This design was run with a modified .lib file in place of the original IHP SG13G2 PDK's. Gate delays, capacitances and power were changed (see the excerpt below), so these are not the results of the original IHP SG13G2. The PDK's .lef, .gds and wire RC files are unchanged.

[config.mk]
export PLATFORM = ihp-sg13g2
export DESIGN_NAME = pixel_scan_renderer_flat
export DESIGN_NICKNAME = d
export VERILOG_FILES = /design/src/rtl/pixel_scan_renderer_pkg.sv /design/src/rtl/pixel_scan_renderer_if.sv /design/src/rtl/pixel_coord_delay.sv /design/src/rtl/pixel_scan_renderer.sv /design/src/flat_wrapper.sv
export SDC_FILE = /design/constraint.sdc
export NUM_CORES = 1
export LEC_CHECK = 0
export ABC_AREA = 1
export BUFFER_PORTS_ARGS = -buffer_cell sg13g2_buf_2
export CAP_MARGIN = 20
export CORE_ASPECT_RATIO = 1.5
export CORE_UTILIZATION = 25
export DETAILED_ROUTE_END_ITERATION = 12
export GPL_TIMING_DRIVEN = 1
export LIB_FILES = /design/modified/sg13g2_stdcell_typ_1p20V_25C.lib
export PLACE_DENSITY = 0.4
export SLEW_MARGIN = 0
export SYNTH_ARGS = -nofsm -noshare
export SYNTH_HDL_FRONTEND = slang
export SYNTH_SLANG_ARGS = --single-unit
[constraint.sdc]
create_clock -name clk -period 2.56 [get_ports clk]
set_clock_uncertainty 0.15 [all_clocks]
set_input_delay 0.128 -clock clk [delete_from_list [all_inputs] [get_ports clk]]
set_output_delay 0.128 -clock clk [all_outputs]
set_load 0.01 [all_outputs]
[src/rtl/pixel_scan_renderer_pkg.sv]
// Purpose: shared state encoding, default screen extents and background colour for the pixel scan renderer.
// Latency: none (declarations only).
// Backpressure: none.
package pixel_scan_renderer_pkg;

  // Scan controller states.
  typedef enum logic [1:0] {
    ST_IDLE  = 2'd0,
    ST_SCAN  = 2'd1,
    ST_DRAIN = 2'd2
  } scan_state_t;

  // Default bus widths.
  localparam int DEF_X_W     = 8;
  localparam int DEF_Y_W     = 8;
  localparam int DEF_COLOR_W = 3;

  // Default screen extents (xMAX / yMAX of the game screen).
  localparam int X_MAX_DEF = 159;
  localparam int Y_MAX_DEF = 119;

  // Background colour (colBG) used while the game is not running.
  localparam int COL_BG = 0;

endpackage

[src/rtl/pixel_scan_renderer_if.sv]
// Purpose: query bus (q_x/q_y out, pix_color back) and plot bus (plot strobe + x/y/colour) of the renderer.
// Latency: none (wires only).
// Backpressure: none; the VGA adapter must accept one plot per clock.
// Ports: master = renderer side (drives query and plot), slave = lookup/VGA side (drives pix_color).
interface pixel_scan_renderer_if
  import pixel_scan_renderer_pkg::*;
#(
  parameter int X_W     = DEF_X_W,
  parameter int Y_W     = DEF_Y_W,
  parameter int COLOR_W = DEF_COLOR_W
);
  logic [X_W-1:0]     q_x;
  logic [Y_W-1:0]     q_y;
  logic [COLOR_W-1:0] pix_color;
  logic [X_W-1:0]     plot_x;
  logic [Y_W-1:0]     plot_y;
  logic [COLOR_W-1:0] plot_color;
  logic               plot;

  modport master (
    output q_x, q_y, plot_x, plot_y, plot_color, plot,
    input  pix_color
  );

  modport slave (
    input  q_x, q_y, plot_x, plot_y, plot_color, plot,
    output pix_color
  );
endinterface

[src/rtl/pixel_coord_delay.sv]
// Purpose: LAT-deep shift register of {valid, x, y} aligning issued coordinates with the colour lookup result.
// Latency: LAT clocks (LAT=0 is a combinational pass-through).
// Backpressure: none; shifts every clock, bubbles travel as valid=0.
// Ports: clk/resetn, vld_i/x_i/y_i entry, vld_o/x_o/y_o tail, any_vld_o = some stored entry is valid.
module pixel_coord_delay
  import pixel_scan_renderer_pkg::*;
#(
  parameter int LAT = 2,
  parameter int X_W = DEF_X_W,
  parameter int Y_W = DEF_Y_W
) (
  input  logic           clk,
  input  logic           resetn,
  input  logic           vld_i,
  input  logic [X_W-1:0] x_i,
  input  logic [Y_W-1:0] y_i,
  output logic           vld_o,
  output logic [X_W-1:0] x_o,
  output logic [Y_W-1:0] y_o,
  output logic           any_vld_o
);

  generate
    if (LAT == 0) begin : g_pass
      logic unused_clk_rst;
      assign unused_clk_rst = clk ^ resetn;
      assign vld_o     = vld_i;
      assign x_o       = x_i;
      assign y_o       = y_i;
      assign any_vld_o = 1'b0;
    end else begin : g_pipe
      logic [LAT-1:0] vld_q;
      logic [X_W-1:0] x_q [LAT];
      logic [Y_W-1:0] y_q [LAT];

      always_ff @(posedge clk or negedge resetn) begin
        if (!resetn) begin
          vld_q <= '0;
          for (int i = 0; i < LAT; i++) begin
            x_q[i] <= '0;
            y_q[i] <= '0;
          end
        end else begin
          vld_q[0] <= vld_i;
          x_q[0]   <= x_i;
          y_q[0]   <= y_i;
          for (int i = 1; i < LAT; i++) begin
            vld_q[i] <= vld_q[i-1];
            x_q[i]   <= x_q[i-1];
            y_q[i]   <= y_q[i-1];
          end
        end
      end

      assign vld_o     = vld_q[LAT-1];
      assign x_o       = x_q[LAT-1];
      assign y_o       = y_q[LAT-1];
      assign any_vld_o = |vld_q;
    end
  endgenerate

endmodule

[src/rtl/pixel_scan_renderer.sv]
// Purpose: on a frame tick, raster-scan a clamped window one pixel/clk, query colour, emit plot strobes.
// Latency: pixel issued in cycle t plots in cycle t+LOOKUP_LAT+1; first issue one cycle after frame_start.
// Backpressure: enable=0 pauses issue while in-flight pixels keep draining; frame_start while busy -> overrun.
// Ports: clk/resetn; enable, frame_start, render_en, win_x0/x1/y0/y1 control;
//        pix (query + plot bus, master side); busy, frame_done, overrun status.
module pixel_scan_renderer
  import pixel_scan_renderer_pkg::*;
#(
  parameter int X_W        = DEF_X_W,
  parameter int Y_W        = DEF_Y_W,
  parameter int X_MAX      = X_MAX_DEF,
  parameter int Y_MAX      = Y_MAX_DEF,
  parameter int COLOR_W    = DEF_COLOR_W,
  parameter int LOOKUP_LAT = 2,
  parameter int BG_COLOR   = COL_BG
) (
  input  logic                  clk,
  input  logic                  resetn,
  input  logic                  enable,
  input  logic                  frame_start,
  input  logic                  render_en,
  input  logic [X_W-1:0]        win_x0,
  input  logic [X_W-1:0]        win_x1,
  input  logic [Y_W-1:0]        win_y0,
  input  logic [Y_W-1:0]        win_y1,
  pixel_scan_renderer_if.master pix,
  output logic                  busy,
  output logic                  frame_done,
  output logic                  overrun
);

  localparam logic [X_W-1:0]     X_LAST = X_W'(X_MAX);
  localparam logic [Y_W-1:0]     Y_LAST = Y_W'(Y_MAX);
  localparam logic [COLOR_W-1:0] BG     = COLOR_W'(BG_COLOR);

  scan_state_t        state_q;
  logic [X_W-1:0]     qx_q, x0_q, x1_q;
  logic [Y_W-1:0]     qy_q, y1_q;
  logic               ren_q, busy_q, done_q, ovr_q;
  logic               plot_q;
  logic [X_W-1:0]     plot_x_q;
  logic [Y_W-1:0]     plot_y_q;
  logic [COLOR_W-1:0] plot_color_q;

  logic [X_W-1:0] x1_clamp;
  logic [Y_W-1:0] y1_clamp;
  logic           win_empty;
  logic           issue;
  logic           tail_vld, pipe_vld;
  logic [X_W-1:0] tail_x;
  logic [Y_W-1:0] tail_y;

  // Clamp the far corner to the screen so the counters can never run past it.
  assign x1_clamp  = (win_x1 > X_LAST) ? X_LAST : win_x1;
  assign y1_clamp  = (win_y1 > Y_LAST) ? Y_LAST : win_y1;
  assign win_empty = (win_x0 > x1_clamp) || (win_y0 > y1_clamp);
  assign issue     = (state_q == ST_SCAN) && enable;

  pixel_coord_delay #(
    .LAT (LOOKUP_LAT),
    .X_W (X_W),
    .Y_W (Y_W)
  ) u_delay (
    .clk       (clk),
    .resetn    (resetn),
    .vld_i     (issue),
    .x_i       (qx_q),
    .y_i       (qy_q),
    .vld_o     (tail_vld),
    .x_o       (tail_x),
    .y_o       (tail_y),
    .any_vld_o (pipe_vld)
  );

  // Scan controller. The frame_done cycle still counts as busy for frame_start,
  // so a tick landing exactly as the frame retires is reported as an overrun.
  always_ff @(posedge clk or negedge resetn) begin
    if (!resetn) begin
      state_q <= ST_IDLE;
      qx_q    <= '0;
      qy_q    <= '0;
      x0_q    <= '0;
      x1_q    <= '0;
      y1_q    <= '0;
      ren_q   <= 1'b0;
      busy_q  <= 1'b0;
      done_q  <= 1'b0;
      ovr_q   <= 1'b0;
    end else begin
      done_q <= 1'b0;
      ovr_q  <= 1'b0;
      case (state_q)
        ST_IDLE: begin
          if (frame_start) begin
            if (done_q) begin
              ovr_q <= 1'b1;
            end else if (win_empty) begin
              done_q <= 1'b1;
            end else begin
              qx_q    <= win_x0;
              qy_q    <= win_y0;
              x0_q    <= win_x0;
              x1_q    <= x1_clamp;
              y1_q    <= y1_clamp;
              ren_q   <= render_en;
              busy_q  <= 1'b1;
              state_q <= ST_SCAN;
            end
          end
        end
        ST_SCAN: begin
          if (frame_start) ovr_q <= 1'b1;
          if (enable) begin
            // Compare before incrementing so x1/y1 at the type maximum cannot wrap.
            if (qx_q == x1_q) begin
              qx_q <= x0_q;
              if (qy_q == y1_q) state_q <= ST_DRAIN;
              else              qy_q    <= qy_q + 1'b1;
            end else begin
              qx_q <= qx_q + 1'b1;
            end
          end
        end
        ST_DRAIN: begin
          if (frame_start) ovr_q <= 1'b1;
          // Pipeline empty means the final pixel is on the plot outputs this cycle.
          if (!pipe_vld) begin
            busy_q  <= 1'b0;
            done_q  <= 1'b1;
            state_q <= ST_IDLE;
          end
        end
        default: state_q <= ST_IDLE;
      endcase
    end
  end

  // Registered plot stage; coordinates and colour hold between strobes.
  always_ff @(posedge clk or negedge resetn) begin
    if (!resetn) begin
      plot_q       <= 1'b0;
      plot_x_q     <= '0;
      plot_y_q     <= '0;
      plot_color_q <= BG;
    end else begin
      plot_q <= tail_vld;
      if (tail_vld) begin
        plot_x_q     <= tail_x;
        plot_y_q     <= tail_y;
        plot_color_q <= ren_q ? pix.pix_color : BG;
      end
    end
  end

  assign pix.q_x        = qx_q;
  assign pix.q_y        = qy_q;
  assign pix.plot       = plot_q;
  assign pix.plot_x     = plot_x_q;
  assign pix.plot_y     = plot_y_q;
  assign pix.plot_color = plot_color_q;
  assign busy           = busy_q;
  assign frame_done     = done_q;
  assign overrun        = ovr_q;

endmodule

[src/flat_wrapper.sv]
// flat-port wrapper written by rule: the top's interface ports become plain ports
module pixel_scan_renderer_flat import pixel_scan_renderer_pkg::*;
#(
  parameter int X_W        = DEF_X_W,
  parameter int Y_W        = DEF_Y_W,
  parameter int X_MAX      = X_MAX_DEF,
  parameter int Y_MAX      = Y_MAX_DEF,
  parameter int COLOR_W    = DEF_COLOR_W,
  parameter int LOOKUP_LAT = 2,
  parameter int BG_COLOR   = COL_BG
)
  (clk, resetn, enable, frame_start, render_en, win_x0, win_x1, win_y0, win_y1, busy, frame_done, overrun, pix_q_x, pix_q_y, pix_plot_x, pix_plot_y, pix_plot_color, pix_plot, pix_pix_color);
  pixel_scan_renderer_if #(.X_W(X_W), .Y_W(Y_W), .COLOR_W(COLOR_W)) pix_i ();
  input  logic clk;
  input  logic resetn;
  input  logic enable;
  input  logic frame_start;
  input  logic render_en;
  input  logic [X_W-1:0] win_x0;
  input  logic [X_W-1:0] win_x1;
  input  logic [Y_W-1:0] win_y0;
  input  logic [Y_W-1:0] win_y1;
  output logic busy;
  output logic frame_done;
  output logic overrun;
  output wire logic [$bits(pix_i.q_x)-1:0] pix_q_x;
  output wire logic [$bits(pix_i.q_y)-1:0] pix_q_y;
  output wire logic [$bits(pix_i.plot_x)-1:0] pix_plot_x;
  output wire logic [$bits(pix_i.plot_y)-1:0] pix_plot_y;
  output wire logic [$bits(pix_i.plot_color)-1:0] pix_plot_color;
  output wire logic [$bits(pix_i.plot)-1:0] pix_plot;
  input wire logic [$bits(pix_i.pix_color)-1:0] pix_pix_color;
  assign pix_q_x = pix_i.q_x;
  assign pix_q_y = pix_i.q_y;
  assign pix_plot_x = pix_i.plot_x;
  assign pix_plot_y = pix_i.plot_y;
  assign pix_plot_color = pix_i.plot_color;
  assign pix_plot = pix_i.plot;
  assign pix_i.pix_color = pix_pix_color;
  pixel_scan_renderer #(.X_W(X_W), .Y_W(Y_W), .X_MAX(X_MAX), .Y_MAX(Y_MAX), .COLOR_W(COLOR_W), .LOOKUP_LAT(LOOKUP_LAT), .BG_COLOR(BG_COLOR)) u_core (.clk(clk), .resetn(resetn), .enable(enable), .frame_start(frame_start), .render_en(render_en), .win_x0(win_x0), .win_x1(win_x1), .win_y0(win_y0), .win_y1(win_y1), .pix(pix_i), .busy(busy), .frame_done(frame_done), .overrun(overrun));
endmodule
[ihp-sg13g2_excerpts/config.mk]
# Some lines of ihp-sg13g2/config.mk
# The design's config.mk overrides what is set with ?=.
export DONT_USE_CELLS += \
sg13g2_lgcp_1 \
sg13g2_sighold \
sg13g2_slgcp_1 \
sg13g2_dfrbp_2
export IO_PLACER_V ?= Metal2
export IO_PLACER_H ?= Metal3
export CORE_MARGIN ?= 17.5
export PLACE_DENSITY ?= 0.65
export MIN_ROUTING_LAYER    ?= Metal2
export MAX_ROUTING_LAYER    ?= Metal5
[ihp-sg13g2_excerpts/tech.lef]
# Some lines of ihp-sg13g2/lef/sg13g2_tech.lef
LAYER Metal1
  TYPE ROUTING ;
  DIRECTION HORIZONTAL ;
  PITCH 0.42 ;
  WIDTH 0.16 ;
END Metal1
LAYER Metal2
  TYPE ROUTING ;
  DIRECTION VERTICAL ;
  PITCH 0.48 ;
  WIDTH 0.20 ;
END Metal2
LAYER Metal3
  TYPE ROUTING ;
  DIRECTION HORIZONTAL ;
  PITCH 0.42 ;
  WIDTH 0.20 ;
END Metal3
LAYER Metal4
  TYPE ROUTING ;
  DIRECTION VERTICAL ;
  PITCH 0.48 ;
  WIDTH 0.20 ;
END Metal4
LAYER Metal5
  TYPE ROUTING ;
  DIRECTION HORIZONTAL ;
  PITCH 0.42 ;
  WIDTH 0.20 ;
END Metal5
# Some lines of ihp-sg13g2/lef/sg13g2_stdcell.lef
SITE CoreSite
  CLASS CORE ;
  SIZE 0.48 BY 3.78 ;
END CoreSite
[ihp-sg13g2_excerpts/setRC.tcl]
# Some lines of ihp-sg13g2/setRC.tcl
# Resistance in kohm and capacitance in pF, per um of wire. Final timing uses extracted values instead.
set_layer_rc -layer Metal2 -resistance 2.53519E-03 -capacitance 1.69121E-04
set_layer_rc -layer Metal3 -resistance 1.54329E-03 -capacitance 1.82832E-04
set_layer_rc -layer Metal4 -resistance 6.31424E-04 -capacitance 1.66454E-04
set_layer_rc -layer Metal5 -resistance 6.84051E-04 -capacitance 8.57431E-05
set_wire_rc -signal -resistance 2.07259E-03 -capacitance 1.73072E-04
set_wire_rc -clock -resistance 2.48603E-03 -capacitance 1.44812E-04
[ihp-sg13g2_excerpts/modified/cells.lib]
/* modified .lib (not the original values) */
/* An excerpt, not the whole library; the values are the modified ones that the flow read. Cells:
   for some kinds of gate, the type with the most total area after synthesis of the first run. Some
   cells of the worst setup path after layout of the first run are included. Some of that path's
   arcs have their delay table, with only the index points near the path's slews and loads. Where
   several tables fit an arc's edges, the slowest sets its delay; tables that set no delay on this
   path are left out. Further tables are examples, with their first few index points only.
   Everything else is left out. */
/* /design/modified/sg13g2_stdcell_typ_1p20V_25C.lib (modified) */
library (sg13g2_stdcell_typ_1p20V_25C) {
  delay_model : table_lookup;
  capacitive_load_unit (1,pf);
  leakage_power_unit : "1pW";
  time_unit : "1ns";
  voltage_unit : "1V";
  nom_voltage : 1.2;
  power_lut_template (POWER_7x7ds1) {
    variable_1 : input_transition_time;
    variable_2 : total_output_net_capacitance;
  }
  lu_table_template (TIMING_DELAY_7x7ds1) {
    variable_1 : input_net_transition;
    variable_2 : total_output_net_capacitance;
  }
  power_lut_template (passive_POWER_7x1ds1) {
    variable_1 : input_transition_time;
  }
  cell (sg13g2_a21oi_1) {
    area : 9.072;
    cell_leakage_power : 90.4368;
    pin (Y) {
      direction : "output";
      function : "!((A1*A2)+B1)";
      timing () {
        related_pin : "B1";
        timing_sense : negative_unate;
        timing_type : combinational;
        when : "(A1 * !A2)";
        cell_rise (TIMING_DELAY_7x7ds1) {
          index_1 ("0.0186, 0.0966");
          index_2 ("0.001, 0.0234, 0.039");
          values ( \
            "0.0402691, 0.161873, 0.244299", \
            "0.0650415, 0.193938, 0.27659" \
          );
        }
      }
      internal_power () {
        related_pin : "B1";
        rise_power (POWER_7x7ds1) {
          index_1 ("0.0186, 0.0966");
          index_2 ("0.001, 0.0234");
          values ( \
            "0.00388041, 0.00465464", \
            "0.00377756, 0.00422402" \
          );
        }
      }
    }
    pin (A1) {
      direction : "input";
      capacitance : 0.00247141;
    }
    pin (A2) {
      direction : "input";
      capacitance : 0.00250058;
    }
    pin (B1) {
      direction : "input";
      capacitance : 0.0023602;
    }
  }
  cell (sg13g2_buf_1) {
    area : 7.2576;
    pin (X) {
      direction : "output";
      function : "A";
      timing () {
        related_pin : "A";
        timing_sense : positive_unate;
        timing_type : combinational;
        cell_rise (TIMING_DELAY_7x7ds1) {
          index_1 ("0.0966, 0.174");
          index_2 ("0.001, 0.0234, 0.039");
          values ( \
            "0.0804851, 0.144751, 0.187089", \
            "0.100674, 0.165656, 0.207913" \
          );
        }
      }
    }
    pin (A) {
      direction : "input";
      capacitance : 0.00183335;
    }
  }
  cell (sg13g2_buf_8) {
    area : 23.5872;
    cell_leakage_power : 616.494;
    pin (X) {
      direction : "output";
      function : "A";
    }
    pin (A) {
      direction : "input";
      capacitance : 0.00693828;
    }
  }
  cell (sg13g2_dfrbpq_1) {
    area : 48.9888;
    cell_leakage_power : 342.046;
    pin (Q) {
      direction : "output";
      function : "IQ";
      timing () {
        related_pin : "CLK";
        timing_sense : non_unate;
        timing_type : rising_edge;
        cell_rise (TIMING_DELAY_7x7ds1) {
          index_1 ("0.0186, 0.0966, 0.174");
          index_2 ("0.001, 0.0234, 0.039");
          values ( \
            "0.198516, 0.281376, 0.336387", \
            "0.246231, 0.329822, 0.38498", \
            "0.278831, 0.362268, 0.417412" \
          );
        }
      }
    }
    pin (CLK) {
      direction : "input";
      capacitance : 0.00285277;
      internal_power () {
        rise_power (passive_POWER_7x1ds1) {
          index_1 ("0.0186, 0.0966, 0.174");
          values ( \
            "0.020547, 0.0198285, 0.0198776" \
          );
        }
      }
    }
    pin (D) {
      direction : "input";
      capacitance : 0.00146221;
    }
    pin (RESET_B) {
      direction : "input";
      capacitance : 0.00523926;
    }
    ff (IQ,IQN) {
      clear : "RESET_B'";
      clocked_on : "CLK";
      next_state : "D";
    }
  }
  cell (sg13g2_inv_1) {
    area : 5.4432;
    cell_leakage_power : 37.1719;
    pin (Y) {
      direction : "output";
      function : "!(A)";
    }
    pin (A) {
      direction : "input";
      capacitance : 0.00249468;
    }
  }
  cell (sg13g2_inv_8) {
    area : 18.144;
    pin (Y) {
      direction : "output";
      function : "!(A)";
      timing () {
        related_pin : "A";
        timing_sense : negative_unate;
        timing_type : combinational;
        cell_rise (TIMING_DELAY_7x7ds1) {
          index_1 ("0.0186, 0.0966, 0.174");
          index_2 ("0.001, 0.1872, 0.312");
          values ( \
            "0.0143719, 0.0744726, 0.11271", \
            "0.0264436, 0.111773, 0.151558", \
            "0.0322109, 0.141383, 0.185789" \
          );
        }
      }
    }
    pin (A) {
      direction : "input";
      capacitance : 0.0195321;
    }
  }
  cell (sg13g2_mux2_1) {
    area : 18.144;
    cell_leakage_power : 189.681;
    pin (X) {
      direction : "output";
      function : "(!S*A0)+(S*A1)";
      timing () {
        related_pin : "A0";
        timing_sense : positive_unate;
        timing_type : combinational;
        cell_rise (TIMING_DELAY_7x7ds1) {
          index_1 ("0.0186, 0.0966");
          index_2 ("0.001, 0.0234, 0.039");
          values ( \
            "0.101091, 0.191455, 0.248255", \
            "0.146533, 0.237323, 0.294246" \
          );
        }
      }
    }
    pin (A0) {
      direction : "input";
      capacitance : 0.00239127;
    }
    pin (A1) {
      direction : "input";
      capacitance : 0.00248076;
    }
    pin (S) {
      direction : "input";
      capacitance : 0.00434327;
    }
  }
  cell (sg13g2_nand2_1) {
    area : 7.2576;
    cell_leakage_power : 38.1854;
    pin (Y) {
      direction : "output";
      function : "!(A*B)";
      internal_power () {
        related_pin : "B";
        rise_power (POWER_7x7ds1) {
          index_1 ("0.0186, 0.0966, 0.174");
          index_2 ("0.001, 0.0234, 0.039");
          values ( \
            "0.00337594, 0.00363128, 0.00358857", \
            "0.00311193, 0.00339569, 0.00340468", \
            "0.00331327, 0.00328896, 0.00335319" \
          );
        }
      }
    }
    pin (A) {
      direction : "input";
      capacitance : 0.00213559;
    }
    pin (B) {
      direction : "input";
      capacitance : 0.00220381;
    }
  }
  cell (sg13g2_nand2_2) {
    area : 10.8864;
    pin (Y) {
      direction : "output";
      function : "!(A*B)";
      timing () {
        related_pin : "A";
        timing_sense : negative_unate;
        timing_type : combinational;
        cell_rise (TIMING_DELAY_7x7ds1) {
          index_1 ("0.0186, 0.0966, 0.174");
          index_2 ("0.001, 0.0468, 0.078");
          values ( \
            "0.0218759, 0.0927616, 0.139171", \
            "0.0416999, 0.138407, 0.186426", \
            "0.0512785, 0.17437, 0.228074" \
          );
        }
      }
    }
    pin (A) {
      direction : "input";
      capacitance : 0.0041378;
    }
    pin (B) {
      direction : "input";
      capacitance : 0.00422772;
    }
  }
  cell (sg13g2_nor2_1) {
    area : 7.2576;
    cell_leakage_power : 47.2664;
    pin (Y) {
      direction : "output";
      function : "!(A+B)";
      timing () {
        related_pin : "B";
        timing_sense : negative_unate;
        timing_type : combinational;
        cell_fall (TIMING_DELAY_7x7ds1) {
          index_1 ("0.0186, 0.0966, 0.174");
          index_2 ("0.001, 0.0234");
          values ( \
            "0.0234744, 0.0789024", \
            "0.0462203, 0.128166", \
            "0.0583617, 0.164948" \
          );
        }
      }
    }
    pin (A) {
      direction : "input";
      capacitance : 0.00291905;
    }
    pin (B) {
      direction : "input";
      capacitance : 0.0028023;
    }
  }
  cell (sg13g2_o21ai_1) {
    area : 9.072;
    cell_leakage_power : 106.378;
    pin (Y) {
      direction : "output";
      function : "!((A1+A2)*B1)";
      timing () {
        related_pin : "A1";
        timing_sense : negative_unate;
        timing_type : combinational;
        cell_rise (TIMING_DELAY_7x7ds1) {
          index_1 ("0.0186, 0.0966");
          index_2 ("0.001, 0.0234, 0.039");
          values ( \
            "0.102936, 0.344386, 0.509715", \
            "0.146836, 0.394289, 0.560055" \
          );
        }
      }
    }
    pin (A1) {
      direction : "input";
      capacitance : 0.00296696;
    }
    pin (A2) {
      direction : "input";
      capacitance : 0.00293973;
    }
    pin (B1) {
      direction : "input";
      capacitance : 0.00282447;
    }
  }
  cell (sg13g2_or4_1) {
    area : 14.5152;
    cell_leakage_power : 83.153;
    pin (X) {
      direction : "output";
      function : "(A+B+C+D)";
      timing () {
        related_pin : "A";
        timing_sense : positive_unate;
        timing_type : combinational;
        cell_rise (TIMING_DELAY_7x7ds1) {
          index_1 ("0.0186, 0.0966, 0.174");
          index_2 ("0.001, 0.0234");
          values ( \
            "0.06755, 0.137191", \
            "0.11063, 0.180118", \
            "0.140399, 0.211122" \
          );
        }
      }
    }
    pin (A) {
      direction : "input";
      capacitance : 0.00212204;
    }
    pin (B) {
      direction : "input";
      capacitance : 0.00204766;
    }
    pin (C) {
      direction : "input";
      capacitance : 0.0020208;
    }
    pin (D) {
      direction : "input";
      capacitance : 0.00195348;
    }
  }
  cell (sg13g2_xor2_1) {
    area : 14.5152;
    cell_leakage_power : 129.372;
    pin (X) {
      direction : "output";
      function : "(A^B)";
      timing () {
        related_pin : "A";
        timing_sense : non_unate;
        timing_type : combinational;
        cell_rise (TIMING_DELAY_7x7ds1) {
          index_1 ("0.0186, 0.0966, 0.174");
          index_2 ("0.001, 0.0234, 0.039");
          values ( \
            "0.0745823, 0.242147, 0.356912", \
            "0.110921, 0.284184, 0.399322", \
            "0.13316, 0.31957, 0.435672" \
          );
        }
      }
    }
    pin (A) {
      direction : "input";
      capacitance : 0.00563036;
    }
    pin (B) {
      direction : "input";
      capacitance : 0.0050329;
    }
  }
}
Results with the modified .lib:
# After elaboration in Yosys (flattened, before gate mapping)
# Index checks and enable logic that the tools add are counted.
# op_classes
n_mux	38
order_cmp	4
reduce_logical	12
bitwise	2
n_div	0
n_eq_ne	12
addsub	2
n_shift	0
mul	0
# ops
cell	n
$mux W8	13
$pmux W8 S2	2
$add A8 B1 Y8 const B	2
$eq A8 B8 Y1	2
$gt A8 B8 Y1	2
$ne A2 B2 Y1 const B	8
$mux W2	7
$reduce_and A7 Y1	2
$mux W1	11
$reduce_and A5 Y1	2
$gt A8 B7 Y1 const B	1
$gt A8 B8 Y1 const B	1
$pmux W1 S2	3
$pmux W2 S3	1
$reduce_and A4 Y1	1
$reduce_bool A2 Y1	2
$reduce_or A2 Y1	2
$mux W3	1
$eq A2 B1 Y1 const B	1
$eq A2 B2 Y1 const B	1
$logic_not A2 Y1	1
$not A1 Y1	2
$logic_and A1 B1 Y1	1
$logic_or A1 B1 Y1	1
# totals
ramBits	0
memories	0
in_bits	40
reg_bits	100
out_inout_bits	39
rom_bits	0
latchBits	0

# Depth between registers and ports, before layout
# Gate-level depths: netlist of the first run.
# depth
depth_word	8
ltp_mapped	17
mapped_depth_nobuf	15

# Modules after synthesis
# From an unflattened synthesis of the first run, not the netlist that was laid out.
# unflattened
hier_cells	526
hier_area_um2	8587.1
# by_module_without_submodules
mod	area_each_um2	cells_each	n_inst
pixel_scan_renderer	6779.9	473	1
pixel_coord_delay	1807.1	53	1

# Least setup slack after synthesis of the first run
# OpenSTA, ideal clock, no wires.
# synth_timing
path_kind	flip-flop to flip-flop
start	register u_core.qy_q[0] (netlist: u_core.pix.q_y[0])
end	register u_core.qy_q[7] (netlist: u_core.pix.q_y[7])
path_stages_with_launch	14
setup_slack_ps	1004
t_arrival_ps	1255
t_required_ps	2259
period_less_slack_ps	1556
n_path_buf	1
path_cell_list	dfrbpq_1 -> buf_2 -> nand2_1 -> nor2_1 -> inv_1 -> nor2b_1 -> nand2_1 -> nor2_1 -> inv_1 -> nor2_1 -> xnor2_1 -> o21ai_1 -> nand3_1 -> nand2_1
# synth_between
elab_chain_len	5
word_cells_on_any_way	8
cone_classes	add/sub (1); eq/ne (2); mux (4); reduce/logical (1)
# synth_lines
item	line	text
start: declaration	pixel_scan_renderer.sv:38	logic [Y_W-1:0] qy_q, y1_q;
start signal: assignment	pixel_scan_renderer.sv:101	qy_q <= win_y0;
start signal: assignment	pixel_scan_renderer.sv:118	else qy_q <= qy_q + 1'b1;
$add A8 B1 Y8	pixel_scan_renderer.sv:118	
$mux W8	pixel_scan_renderer.sv:117	if (qy_q == y1_q) state_q <= ST_DRAIN;
$mux W8	pixel_scan_renderer.sv:115	if (qx_q == x1_q) begin
$mux W8	pixel_scan_renderer.sv:113	if (enable) begin
$pmux W8 S2	pixel_scan_renderer.sv:92	case (state_q)
# Several ways; a longest one is shown, not always the timed one. The select of a mux whose other input is x is not followed.
# A chain may end at the register's enable or synchronous reset.

# Final worst setup path of the first run
# layout_timing
start	input win_x1[7]
end	register u_core.x0_q[3]
# layout_between
elab_chain_len	6
# layout_lines
item	line	text
start: declaration	flat_wrapper.sv:20	input logic [X_W-1:0] win_x1;
$gt A8 B8 Y1	pixel_scan_renderer.sv:54	assign x1_clamp = (win_x1 > X_LAST) ? X_LAST : win_x1;
$mux W8 *	pixel_scan_renderer.sv:54	
$gt A8 B8 Y1 *	pixel_scan_renderer.sv:56	assign win_empty = (win_x0 > x1_clamp) || (win_y0 > y1_clamp);
$logic_or A1 B1 Y1 *	pixel_scan_renderer.sv:56	
$not A1 Y1 (no source line) *	n/a	
$reduce_and A4 Y1 (no source line) *	n/a	
end signal: assignment	pixel_scan_renderer.sv:102	x0_q <= win_x0;
end: declaration	pixel_scan_renderer.sv:37	logic [X_W-1:0] qx_q, x0_q, x1_q;
# Every way passes the cells marked *; elsewhere a longest branch is shown, timed or not.

# Use of the excerpt's cells after synthesis of the first run
# synth_cell_usage
cell_type	n	total_area_um2
dfrbpq_1	99	4849.9
nand2_1	84	609.6
a21oi_1	56	508.0
nor2_1	44	319.3
inv_1	54	293.9
mux2_1	16	290.3
xor2_1	13	188.7
buf_8	6	141.5
nand2_2	8	87.1
o21ai_1	8	72.6
buf_1	7	50.8
inv_8	1	18.1
or4_1	1	14.5
types not in the excerpt (19)	88	932.3
total	485	8376.7

# Worst setup path after layout of the first run, arc by arc
# With extracted wires. A load is pins plus wire; the timer also models wire resistance, so a delay can differ from the table's value at that load.
# layout_path_start
path_kind	input port to flip-flop
input_arrival_ns	0.1280
# layout_path_arcs
cell_type	pins	edge_in_out	wire_delay_in_ns	input_transition_ns	load_cap_pF	cell_delay_ns
dlygate4sd3_1	A->X	fall->fall	0.0000	0.0000	0.0026	0.3435
buf_2	A->X	fall->fall	0.0000	0.0347	0.0342	0.1097
inv_8	A->Y	fall->rise	0.0002	0.0623	0.0210	0.0290
nand2_2	A->Y	rise->fall	0.0003	0.0224	0.0065	0.0438
nand2_2	A->Y	fall->rise	0.0000	0.0350	0.0067	0.0355
nand3_1	A->Y	rise->fall	0.0001	0.0301	0.0058	0.0828
nor2_2	B->Y	fall->rise	0.0000	0.0773	0.0087	0.0784
nand2_2	A->Y	rise->fall	0.0001	0.0652	0.0058	0.0559
nor2b_2	A->Y	fall->rise	0.0000	0.0402	0.0138	0.0809
nand4_1	A->Y	rise->fall	0.0003	0.0801	0.0059	0.1266
a21oi_2	A2->Y	fall->rise	0.0000	0.1134	0.0087	0.0965
nand3_1	A->Y	rise->fall	0.0001	0.0617	0.0173	0.1730
nor2_2	B->Y	fall->rise	0.0001	0.1752	0.0234	0.1733
buf_1	A->X	rise->rise	0.0001	0.1419	0.0356	0.1894
buf_1	A->X	rise->rise	0.0011	0.1463	0.0227	0.1561
nor2_1	B->Y	rise->fall	0.0003	0.0972	0.0031	0.0541
a21oi_1	B1->Y	fall->rise	0.0000	0.0343	0.0054	0.0691
# layout_capture
t_arrival_ns	2.0284
t_required_ns	2.5055
setup_slack_ns	0.4771

Results with the modified .lib:
==> results.md, run 1 <==
* Status: complete, but fails checks
* Violated checks: fanout limit
* Gr usage total at 4.76%
* #FFs+latches synth at between 90 and 100
* Largest stage delay, worst path at 340 ps
* Die area at 47,800 um2
* Req. time, crit path at 2510 ps
* Grt ovf at 0
* Netlist cell types at 32
* Final setup vio count at 0
* Largest family of logic cells by synthesized area: simple AND/OR/NAND/NOR gates
* Largest net degree at the start of global routing at 17
* Post-synthesis compound-gate area fraction at under 10%
* Clock power share at around a fifth
* Net Sw Frac at 13.8%
* Final cycle utilization of the critical path at 81.4%
* Vias in the first global route at 3,738
* Main synth FF type: dfrbpq_1
* Commonest non-fill, non-tap cell in the layout: dfrbpq_1
* Area delta synth->final at 26.4%
* Antenna-violating nets left at 0
* Synth top area share at 57.9%
* CTS tree: done
* Finished Cell Area at 10,600 um2
* Core area at roughly 33,000 um2
* Starting density of the core at approximately a quarter
* # clock sinks at 99
* Drt wl/cell at 24.8 um
* CP most frequent cell: nand2_2
* PnR Total Power at 9090 uW
* Peak VDD IR at 26.1 mV
* DP Area at 9110 um2
* Final wirelength at 16,000 um
* Share of layout cells above drive strength 1 at about a fifth
* Post-synth top area cell: dfrbpq_1
* Most frequent cells in the layout: dfrbpq_1, nand2_1, buf_2
* Fin util at 32.5%
* Leakage at 0.758 uW
* Drt pass-1 iters at 5
* Critical path endpoint category: flop
* Crit-path leading delay family: simple AND/OR/NAND/NOR gates
* Startpoint Class: input port
* Synth warn at 1
* Deepest clock path buffer count at 2
* Slowest stage cell, crit path: dlygate4sd3_1
* Ant diodes at 0
* Die span in x at 184 um
* GP Congestion at 0.475
* CTS root buffer: buf_8
* CTS H-Tree Depth at 4
* Final HPWL from detailed placement at 12,800 um
* Final min period at ~2100 ps
* Mean post-synth cell area at 17.3 um2
* Worst rel slew slack at 87.8%
* # Max-Cap Violations at 0
* Post-synthesis mux area share at approximately 3.5%
* Max Slew Vio Count at 0
* Max-fanout violation count at 1
* Clock Latency Late Sink at approximately 260 ps
* Cells after Synth at just under 500
* TritonCTS Buffers at 17
* Crit Path Class: in2reg
* Worst Path Buf+Inv at 5
* N_taps at 0
* Synthesized Nets at 525
* Vias per Instance at 5.43
* Worst EP arrival at 2030 ps
* Slew @ Worst Pin at 307 ps
* DRC Markers at 0
* Unrepaired setup endpoints after global routing: false
* Clock slew at reported path FFs at 30 ps
* Initial antenna violation count at 0
* Internal power at 7830 uW
* Port Buffer Count at 78
* Simple-gate share of the synthesized area at between 10% and 20%
* Final setup TNS at 0 ps
* Via Count at roughly 3,500
* Logic gate share of total power at 15.1%
* Flop pwr share at 64.9%
* Post-Syn Area at 8380 um2
* Hold WC Path Type: in2reg
* Number of gates resized after CTS at 0
* Hold slack at 21.4 ps
* Dominant cells by area after synthesis: dfrbpq_1, nand2_1, a21oi_1, nor2_1, inv_1
* Switch Pwr at 1260 uW
* Endpoints failing hold at 0
* Seq/Total Area, Yosys at between 50 and 60%
* First-pass GRT wire length at between 20,000 and 30,000 um
* Crit-path max FO at 8
* Xor/xnor cell area share of the yosys netlist at between 3 and 4%
* Fin nets at between 600 and 700
* CP Cell Sequence: dlygate4sd3_1 > buf_2 > inv_8 > nand2_2 > nand2_2 > nand3_1 > nor2_2 > nand2_2 > nor2b_2 > nand4_1 > a21oi_2 > nand3_1 > nor2_2 > buf_1 > buf_1 > nor2_1 > a21oi_1
* I/O pin count at 79
* Detailed Route Iter0 Violations at 114
* Die height at 259 um
* Fmax at 480 MHz
* Pwr dens at about 860 nW/um2
* Row cnt at 58
-- layout make-up --
class | count | area [um2]
fillers | 2156 | 22000
flip-flops and latches | 99 | 4850
multi-input cells | 311 | 2950
repair buffers | 146 | 1500
clock buffers | 30 | 938
inverters | 59 | 345
-- path summary, 6_finish.rpt --
check | startpoint | end | slack [ps] | depth (start not counted)
worst max-delay path | win_x1[7] | u_core.x0_q[3]$_DFFE_PN0P_ | 480 | 17
worst min-delay path | win_y1[5] | u_core.y1_q[5]$_DFFE_PN0P_ | 20 | 4
worst max register to register | u_core.pix.q_x[7]$_DFFE_PN0P_ | u_core.pix.q_y[4]$_DFFE_PN0P_ | 750 | 9
worst min register to register | u_core.u_delay.g_pipe.y_q[12]$_DFF_PN0_ | u_core.u_delay.y_o[4]$_DFF_PN0_ | 90 | 0
max in group asynchronous | resetn | u_core.x0_q[4]$_DFFE_PN0P_ | 1190 | 5
min in group asynchronous | resetn | u_core.y1_q[1]$_DFFE_PN0P_ | 350 | 2
-- flip-flops by register name, summed over array words and instances, names as in the netlist, 8 cells and up --
signal,flops
u_core.u_delay.y_o,8
u_core.u_delay.g_pipe.y_q,8
u_core.x0_q,8
u_core.x1_q,8
u_core.pix.plot_y,8
u_core.pix.plot_x,8
u_core.u_delay.x_o,8
u_core.u_delay.g_pipe.x_q,8
u_core.pix.q_x,8
u_core.pix.q_y,8
-- metrics by stage --
step / cells / setup WS, ps
after floorplan: 485 / 1000
after global placement: 582 / 609
after detailed placement: 582 / 569
after CTS: 645 / 471
after global routing: 645 / 264
final: 645 / 477
-- routing by layer --
layer   track usage, %  wire length, um
Metal5               0                0
Metal3            7.32             6930
Metal4               0              197
Metal2            12.3             8870
-- worst register-to-register path, stage delays in order (launching register included) --
cell      delay [ps]
dfrbpq_1         320
xor2_1           160
nor4_1           180
nand2_1          240
inv_2             80
nor2_1            60
a21oi_2           60
nand3_1          260
nand2_1           80
nand2_1           60
-- cell usage after synthesis (2+ instances only) --
cell type and instances:
a21oi_1 56, dfrbpq_1 99, mux2_1 16, nand2b_1 11, a22oi_1 9, o21ai_1 8
nand2b_2 2, nor2b_1 4, nand2_2 8, xnor2_1 6, inv_1 54, nand2_1 84
nor4_1 3, inv_2 3, a21oi_2 5, buf_1 7, buf_4 2, nor2_2 8
nor2_1 44, xor2_1 13, nand3b_1 3, nand3_1 25, buf_8 6
-- repair_timing --
item	in CTS	in global routing
hold buffers	33	0
hold endpoints to repair	34	0
setup buffers	0	0
-- power groups by stage --
stage | Clock (uW) | Sequential (uW) | Combinational (uW)
after detailed placement | 0 | 5950 | 1360
after global placement | 0 | 5950 | 1350
after global routing | 1920 | 5980 | 1530
after floorplan | 0 | 5900 | 894
final | 1820 | 5900 | 1370
after CTS | 1860 | 5920 | 1400
-- kinds of logic (layout without fill, tap and decap cells) --
logic type             after synthesis  count (layout)
AND/OR/NAND/NOR                    197             197
flip-flops                          99              99
AO/OA/AOI/OAI                       79              79
buffers and inverters               75             235
XOR/XNOR                            19              19
multiplexers                        16              16
(Power assumes the default switching activity.)
==> inputs of run 2 (changes only) <==
--- a/config.mk
+++ b/config.mk
@@ -13,7 +13,7 @@
 export DETAILED_ROUTE_END_ITERATION = 12
 export GPL_TIMING_DRIVEN = 1
 export LIB_FILES = /design/modified/sg13g2_stdcell_typ_1p20V_25C.lib
-export PLACE_DENSITY = 0.4
+export PLACE_DENSITY = 0.41
 export SLEW_MARGIN = 0
 export SYNTH_ARGS = -nofsm -noshare
 export SYNTH_HDL_FRONTEND = slang
==> constraint.sdc (replaced) <==
create_clock -name clk -period 1.75 [get_ports clk]
set_clock_uncertainty 0.15 [all_clocks]
set_input_delay 0.0875 -clock clk [delete_from_list [all_inputs] [get_ports clk]]
set_output_delay 0.0875 -clock clk [all_outputs]
set_load 0.01 [all_outputs]
Results with the modified .lib:
==> results.md, run 2 (synthesis results as in run 1) <==
* Critical path endpoint category: flop
* Commonest non-fill, non-tap cell in the layout: dfrbpq_1
* Slew @ Worst Pin at 220 ps (-87.2 ps)
* Worst R2R Path Depth at 12 (+3)
* Via Count at 3,667 (+4.7%)
* Layout Cells excl Fill at 685 (+6.2%)
* Max Slew Vio Count at 0 (unchanged)
* Clock slew at reported path FFs at 30 ps (about the same)
* Grt ovf at 0 (unchanged)
* WHS Endpoint: u_core.pix.q_y[5]$_DFFE_PN0P_
* # clock sinks at 99 (unchanged)
* Final min period at between 1500 and 2000 ps
* Final setup vio count at 0 (unchanged)
* Clock Latency Late Sink at 260 ps (about the same)
* Req. time, crit path at 1710 ps (-800 ps)
* Area delta synth->final at 31.7%
* Pwr dens at 1220 nW/um2 (+42%)
* N_taps at 0 (unchanged)
* Peak VDD IR at 14.1 mV (-46%)
* # Max-Cap Violations at 0 (unchanged)
* Critical path origin: win_x1[4]
* First-pass GRT wire length at 26,200 um (+3.4%)
* I/O pin count at 79 (unchanged)
* Vias per Instance at 5.35 (-1.5%)
* Vias in the first global route at 3,944 (+5.5%)
* Fin nets at 714 (+5.9%)
* Worst EP arrival at 1620 ps (-410 ps)
* Max-fanout violation count at 1 (unchanged)
* Initial antenna violation count at 0 (unchanged)
* TritonCTS Buffers at 17 (unchanged)
* Fin util at 33.8% (+1.4 points)
* Drt wl/cell at 24.2 um (-2.5%)
* CTS tree: done
* Hold path start: win_y0[5]
* Final wirelength at 16,600 um (+3.6%)
* Placed Cells incl. Taps at 610 (+4.8%)
* Final HPWL from detailed placement at 13,200 um (+2.9%)
* Violated checks: fanout limit
* Deepest clock path buffer count at 2 (unchanged)
* Row cnt at 58 (unchanged)
* Gr usage total at 4.88% (+0.12 points)
* Crit Path Class: in2reg
* Leakage at 0.751 uW (-0.90%)
* Status: complete, but fails checks
* Core area at 32,600 um2 (unchanged)
* GP Congestion at 0.472 (-0.57%)
* Startpoint Class: input port
* Most frequent cells in the layout: dfrbpq_1, buf_2, nand2_1
* Worst r2r src: u_core.pix.q_y[0]$_DFFE_PN0P_
* Share of layout cells above drive strength 1 at 23.6% (+2.3 points)
* CTS root buffer: buf_8
* R2r setup slk at 150 ps (-600 ps)
* Antenna-violating nets left at 0 (unchanged)
* Ant diodes at 0 (unchanged)
* Port Buffer Count at 78 (unchanged)
* Hold WC Path Type: in2reg
* Die height at 259 um (unchanged)
* DRC Markers at 0 (unchanged)
* Detailed Route Iter0 Violations at 154 (+35%)
* Final cycle utilization of the critical path at 95.2%
* Largest net degree at the start of global routing at 17 (unchanged)
* Endpoints failing hold at 0 (unchanged)
* Fmax at 600 MHz
* Die area at 47,800 um2 (unchanged)
* Worst rel slew slack at 91.2% (+3.5 points)
* Crit-path max FO at 8 (unchanged)
* Die span in x at 184 um (unchanged)
* WHS Path Cells at 5 (+1)
* CTS H-Tree Depth at 4 (unchanged)
* Drt pass-1 iters at 4 (-1)
* Starting density of the core at 25.7% (unchanged)
* Fill count at 2,135 (-0.97%)
* FF-to-FF End: u_core.pix.q_y[7]$_DFFE_PN0P_
==> run 2: report_power, final <==
part / internal [uW] / total (uW) / switching (uW)
Sequential: 8270 / 8590 / 325
Combinational: 1310 / 2230 / 924
Clock: 2020 / 2670 / 650
Total: 11600 / 13500 / 1900
==> run 2: how the worst max path moves through the flow <==
stage / end / slack [ps]
after detailed placement: u_core.y1_q[6]$_DFFE_PN0P_ / -40
after global routing: u_core.pix.q_y[0]$_DFFE_PN0P_ / -20
after CTS: u_core.pix.q_y[7]$_DFFE_PN0P_ / 30
after floorplan: u_core.pix.q_y[7]$_DFFE_PN0P_ / 190
after global placement: u_core.y1_q[0]$_DFFE_PN0P_ / -40
final: u_core.pix.q_y[0]$_DFFE_PN0P_ / 80
==> run 2: routing by layer <==
layer   part of all wire (%)  vias to the layer above  GRT usage (%)  wire length, um
Metal1                     -                     2036              -                -
Metal2                    55                     1590           12.3             9080
Metal3                    44                       41           7.70             7240
Metal4                   1.5                        0              0              242
Metal5                     0                        -              0                0
==> run 2: critical path: stages <==
cell and delay [ps]:
dlygate4sd3_1 350, buf_2 70, nor2_2 80, inv_1 50, nand2_2 50, nand2_2 60
nor2b_2 70, nand4_1 140, a21oi_2 80, nand3_1 120, buf_2 110, nand2_2 40
nand3_1 90, buf_2 120, nand2_1 40, nand2_1 50
==> run 2: timing repair <==
item / CTS / global route
resized for setup: 0 / 17
setup buffers: 0 / 3
hold buffers: 42 / 0
setup endpoints to repair: 0 / 17
hold endpoints to repair: 40 / 0
==> run 2: cell type report <==
type	instances	area [um2]	area share, %
inverters	59	345	3.13
multi-input cells	311	3000	27.2
repair buffers	186	1890	17.2
flip-flops and latches	99	4860	44.0
clock buffers	30	938	8.50
==> run 2: through the flow <==
step                hold slack [ps]  cell area [um2]  power (uW)  TNS [ps]  setup slack [ps]
detailed placement             85.9             9330       10800      -244             -38.0
CTS                            1.34            10900       13500         0              34.5
floorplan                      35.8             8380        9940         0               194
finish                         2.68            11000       13500         0              84.4
global placement               87.3             9330       10800      -175             -43.9
global route                   16.5            11000       14000      -126             -19.9
